$ cat config.mk
export PLATFORM = ihp-sg13g2
export DESIGN_NAME = neopix_rx
export DESIGN_NICKNAME = d
export VERILOG_FILES = /design/src/rtl/neopix_rx.sv
export SDC_FILE = /design/constraint.sdc
export NUM_CORES = 1
export LEC_CHECK = 0
export BUFFER_PORTS_ARGS = -buffer_cell sg13g2_buf_2
export CELL_PAD_IN_SITES_DETAIL_PLACEMENT = 0
export CELL_PAD_IN_SITES_GLOBAL_PLACEMENT = 1
export CORE_MARGIN = 20
export CORE_UTILIZATION = 52
export DETAILED_ROUTE_END_ITERATION = 6
export PLACE_DENSITY = 0.94
export SKIP_CTS_REPAIR_TIMING = 1
export SYNTH_ARGS = -nofsm -noshare
export SYNTH_HDL_FRONTEND = slang
export SYNTH_SLANG_ARGS = --single-unit
$ cat constraint.sdc
create_clock -name clk_i -period 5.6 [get_ports clk_i]
set_clock_uncertainty 0.15 [all_clocks]
set_input_delay 1.12 -clock clk_i [delete_from_list [all_inputs] [get_ports clk_i]]
set_output_delay 1.12 -clock clk_i [all_outputs]
set_load 0.05 [all_outputs]
$ cat src/rtl/neopix_rx.sv
// WS2812 single-wire receiver: measures high-pulse widths on a synchronized input,
// assembles 24-bit GRB pixels and reports frame completion at the latch low period.
module neopix_rx #(
    parameter int NUM_LEDS     = 8,
    parameter int SYSTEM_CLOCK = 50000000,
    parameter int T1_MIN_NS    = 600,
    parameter int MIN_HIGH_NS  = 150,
    parameter int MAX_HIGH_NS  = 5000,
    parameter int RESET_NS     = 40000
) (
    input  logic                        clk_i,
    input  logic                        reset_i,
    input  logic                        din_i,
    output logic [23:0]                 pixel_o,
    output logic [$clog2(NUM_LEDS)-1:0] pixel_idx_o,
    output logic                        pixel_valid_o,
    output logic                        frame_done_o,
    output logic [$clog2(NUM_LEDS):0]   led_count_o,
    output logic [2:0]                  err_o,
    output logic                        busy_o
);
    localparam longint CLK_KHZ    = longint'(SYSTEM_CLOCK / 1000);
    localparam int T1_MIN_CYC     = int'(CLK_KHZ * T1_MIN_NS / 1000000);
    localparam int MIN_HIGH_CYC   = int'(CLK_KHZ * MIN_HIGH_NS / 1000000);
    localparam int MAX_HIGH_CYC   = int'(CLK_KHZ * MAX_HIGH_NS / 1000000);
    localparam int RESET_CYC      = int'(CLK_KHZ * RESET_NS / 1000000);

    localparam int LCW = $clog2(RESET_CYC + 1);
    localparam int HCW = $clog2(MAX_HIGH_CYC + 2);
    localparam int IW  = $clog2(NUM_LEDS);
    localparam int CW  = IW + 1;

    localparam logic [LCW-1:0] LC_SAT  = LCW'(RESET_CYC);
    localparam logic [LCW-1:0] LC_LAST = LCW'(RESET_CYC - 1);
    localparam logic [HCW-1:0] HC_T1   = HCW'(T1_MIN_CYC);
    localparam logic [HCW-1:0] HC_MIN  = HCW'(MIN_HIGH_CYC);
    localparam logic [HCW-1:0] HC_MAX  = HCW'(MAX_HIGH_CYC);
    localparam logic [CW-1:0]  PIX_MAX = CW'(NUM_LEDS);

    typedef enum logic [1:0] {S_SYNC, S_LOW, S_HIGH} state_t;

    state_t           r_state, w_next;
    logic             r_sync1, r_din_s;
    logic [LCW-1:0]   r_lc;
    logic [HCW-1:0]   r_hc;
    logic [23:0]      r_shift;
    logic [4:0]       r_bit_cnt;
    logic [CW-1:0]    r_pix_cnt;
    logic             r_glitch, r_timeout, r_ovf;
    logic             w_rise, w_bit_en, w_bit, w_glitch, w_timeout, w_frame_end;
    logic [23:0]      w_word;

    assign w_word = {r_shift[22:0], w_bit};

    // NOTE: two flops only; din_i is never used before r_din_s.
    always_ff @(posedge clk_i or posedge reset_i) begin
        if (reset_i) begin
            r_sync1 <= 1'b0;
            r_din_s <= 1'b0;
            r_state <= S_SYNC;
        end else begin
            r_sync1 <= din_i;
            r_din_s <= r_sync1;
            r_state <= w_next;
        end
    end

    always_comb begin
        w_next      = r_state;
        w_rise      = 1'b0;
        w_bit_en    = 1'b0;
        w_bit       = 1'b0;
        w_glitch    = 1'b0;
        w_timeout   = 1'b0;
        w_frame_end = 1'b0;
        case (r_state)
            S_SYNC: begin
                if (!r_din_s && r_lc == LC_LAST) begin
                    w_next      = S_LOW;
                    w_frame_end = busy_o;
                end
            end
            S_LOW: begin
                if (r_din_s) begin
                    w_next = S_HIGH;
                    w_rise = 1'b1;
                end else if (r_lc == LC_LAST && busy_o) begin
                    w_frame_end = 1'b1;
                end
            end
            S_HIGH: begin
                if (!r_din_s) begin
                    w_next = S_LOW;
                    if (r_hc < HC_MIN) begin
                        w_glitch = 1'b1;
                    end else begin
                        w_bit_en = 1'b1;
                        w_bit    = (r_hc >= HC_T1);
                    end
                end else if (r_hc == HC_MAX) begin
                    w_next    = S_SYNC;
                    w_timeout = 1'b1;
                end
            end
            default: w_next = S_SYNC;
        endcase
    end

    // The high counter includes the rising cycle so r_hc equals the pulse width at the fall.
    always_ff @(posedge clk_i or posedge reset_i) begin
        if (reset_i) begin
            r_lc          <= '0;
            r_hc          <= '0;
            r_shift       <= '0;
            r_bit_cnt     <= '0;
            r_pix_cnt     <= '0;
            r_glitch      <= 1'b0;
            r_timeout     <= 1'b0;
            r_ovf         <= 1'b0;
            pixel_o       <= '0;
            pixel_idx_o   <= '0;
            pixel_valid_o <= 1'b0;
            frame_done_o  <= 1'b0;
            led_count_o   <= '0;
            err_o         <= '0;
            busy_o        <= 1'b0;
        end else begin
            pixel_valid_o <= 1'b0;
            frame_done_o  <= 1'b0;

            if (r_state == S_HIGH || r_din_s)
                r_lc <= '0;
            else if (r_lc < LC_SAT)
                r_lc <= r_lc + 1'b1;

            if (w_rise)
                r_hc <= HCW'(1);
            else if (r_state == S_HIGH && r_din_s)
                r_hc <= r_hc + 1'b1;

            if (w_rise)
                busy_o <= 1'b1;
            if (w_glitch)
                r_glitch <= 1'b1;

            if (w_timeout) begin
                r_timeout <= 1'b1;
                r_bit_cnt <= '0;
            end

            if (w_bit_en) begin
                r_shift <= w_word;
                if (r_bit_cnt == 5'd23) begin
                    r_bit_cnt <= '0;
                    if (r_pix_cnt < PIX_MAX) begin
                        pixel_o       <= w_word;
                        pixel_idx_o   <= r_pix_cnt[IW-1:0];
                        pixel_valid_o <= 1'b1;
                        r_pix_cnt     <= r_pix_cnt + 1'b1;
                    end else begin
                        r_ovf <= 1'b1;
                    end
                end else begin
                    r_bit_cnt <= r_bit_cnt + 1'b1;
                end
            end

            if (w_frame_end) begin
                frame_done_o <= 1'b1;
                led_count_o  <= r_pix_cnt;
                err_o        <= {r_ovf, r_timeout | (r_bit_cnt != 5'd0), r_glitch};
                r_pix_cnt    <= '0;
                r_bit_cnt    <= '0;
                r_glitch     <= 1'b0;
                r_timeout    <= 1'b0;
                r_ovf        <= 1'b0;
                busy_o       <= 1'b0;
            end
        end
    end

endmodule

==> results_dict.tcl <==
set metrics [dict create \
    ioPinCount 40 \
    metal3WireLength_mm 4.59 \
    area_growth_pct 10.1 \
    fin_util_pct 59.0 \
    fp-row-count 31 \
    vias 2611 \
    grt_overflow 0 \
    fin_crit_ps 2440 \
    synth.distinct_cells 31 \
    drive_gt1_share_pct 13.8 \
    violations "fanout limit" \
    wl_per_cell_um 25.0 \
    coreArea_sq_um 14000 \
    timing.final.crit_share_pct 43.5 \
    fp.dieH_um 160 \
    hold_class "reg -> reg" \
    switching_share_pct 12.8 \
    ant_nets 0 \
    clkLatencyLatePin_ps 340 \
    ir_drop_uv 3120 \
    status "complete, but fails checks" \
    grt_max_degree 17 \
    p_clk_share_pct 28.4 \
    grt_pass1_wl_mm 17.0 \
    hold_ws_ps 49.7 \
    wl_metal4_um 141 \
    routabilityCongestion 0.487 \
    drv_fanout 1 \
    grt_pass1_vias 2694 \
    dp.final_hpwl_mm 8.00 \
    synthCells 350 \
    num_antenna_cells 0 \
    ys_warn_count 1 \
    layout_commonest_cell "dfrbpq_1" \
    slew_violations 0 \
    crit_arrival_ps 2450 \
    dp_cells 402 \
    io_buffers 39 \
    synth-main-ff-cell "dfrbpq_1" \
    clkTransAtPathRegs_ps 30 \
    wl_metal2_mm 5.76 \
    drc_errors 0 \
    setup_tns_ps 0 \
    netlist_area_sq_um 7500 \
    critPathMaxFanout 8 \
    routed_via_density 6.22 \
    p_sw_uw 167 \
    reg2reg_from "r_hc[7]$_DFFE_PP0P_" \
    worst_pin_slew_ps 399 \
    power_density_nw_per_um2 158 \
    syn_avg_cell_area_sq_um 21.4 \
    cts_made_buffers 17 \
    drv_cap 0 \
    die_w_um 160 \
    path_class "in -> async" \
    min-delay-start "r_sync1$_DFF_PP0_" \
    relSlewSlack_pct 84.1 \
    wl_mm 10.5 \
    clock-sinks 95 \
    die_area_sq_um 25600 \
    drt_first_iter_violations 98 \
    hold_viol 0 \
    final_cell_mix "dfrbpq_1 (95), mux2_1 (51), buf_2 (39)" \
    cts_buffer_depth 2 \
    ys_ff_latch 95 \
    crit_path_end_kind "asynchronous set/reset pin" \
    initial_core_util_pct 53.6 \
    htree_levels 4 \
    final_cells 420 \
    p_int_mw 1.14 \
    sequentialPowerShare_pct 70.5 \
    drtPass1Iterations 4 \
    tritoncts "built" \
    crit_path_start "reset_i" \
    syn_nets 353 \
    grt_use_total_pct 5.74 \
    power_mw 1.31 \
    cts_root_buffer "buf_4" \
    pwr-share-comb_pct 1.1 \
    nets 424 \
    antenna_found_initial 0 \
    setup_viol 0 \
    critPathRequiredTime_ps 5610 \
    grt_setup_unrepaired "no" \
    fmax_ghz 0.410 \
    cp-start-kind "input port" \
    synth_seq_area_share_pct 62.0 \
    leakage_nw 406 \
    nWellTaps 0 \
]
logic make-up (layout without fill, tap and decap cells):
group	count (synthesis)	count (layout)	synth area share (%)
and+or+nand+nor	116	116	13.9
DFF	95	95	62.0
muxes	51	51	12.3
AOI/OAI and AO/OA	44	44	5.71
buffers and inverters	34	104	4.09
xor gates and xnor gates	10	10	1.94
area by class of cell:
class,count,area [sq um]
fillers,702,5750
flip-flops and latches,95,4650
multi-input cells,221,2540
repair buffers,71,586
clock buffers,17,392
inverters,15,81.6
clock inverters,1,5.44
layer usage:
| layer | track usage [%] | vias to the layer above | share of wire, % |
|---|---|---|---|
| Metal1 | - | 1428 | - |
| Metal2 | 14.6 | 1150 | 55 |
| Metal3 | 9.01 | 33 | 44 |
| Metal4 | 0 | 0 | 1.3 |
| Metal5 | 0 | - | 0 |
metrics by stage:
| stage | area, sq um | setup slack (ps) |
|---|---|---|
| after floorplan | 7500 | 2480 |
| after global placement | 7860 | 2860 |
| after detailed placement | 7860 | 2790 |
| after CTS | 8260 | 3150 |
| after global routing | 8260 | 3080 |
| final | 8260 | 3160 |
synthesized netlist by cell type (7+ instances only):
cell      count  share of area [%]
nand2_1      30                2.9
dfrbpq_1     95                 62
o21ai_1      21                2.5
inv_1        15                1.1
nor2_1       25                2.4
mux2_1       51                 12
a21oi_1      14                1.7
nand3_1      14                1.7
nor3_1       11                1.3
xor2_1        7                1.4
buf_1         7               0.68
nand4_1       7                1.0
worst paths after layout:
kind	end	slack, ps	cells past startpoint
max	r_shift[5]$_DFFE_PP0P_	3160	7
min	r_din_s$_DFF_PP0_	50	0
max reg2reg	pixel_o[18]$_DFFE_PP0P_	3650	7
min reg2reg	r_din_s$_DFF_PP0_	50	0
max in group clk_i	busy_o	3630	1
min in group asynchronous	pixel_o[19]$_DFFE_PP0P_	970	2
worst max-delay path: stages:
cell and delay [ps]:
buf_2 60, inv_1 140, buf_1 240, buf_1 230
buf_1 240, buf_1 190, buf_1 230
sequential cells by signal, indices dropped and copies added, names as in the netlist, 2 cells and up:
signal,count
pixel_idx_o,3
led_count_o,4
r_hc,8
pixel_o,24
r_pix_cnt,4
err_o,3
r_shift,23
r_lc,11
r_bit_cnt,5
r_state,2
power by group through the flow:
| stage | Clock [mW] | Sequential, mW | Combinational (mW) |
|---|---|---|---|
| 3_5_place_dp | 0 | 0.930 | 0.0152 |
| 5_1_grt | 0.404 | 0.919 | 0.0166 |
| 6_report | 0.371 | 0.920 | 0.0149 |
| 4_1_cts | 0.381 | 0.920 | 0.0152 |
| 3_3_place_gp | 0 | 0.930 | 0.0146 |
| 2_1_floorplan | 0 | 0.932 | 0.00979 |
Power figures use the tool's default switching activity.
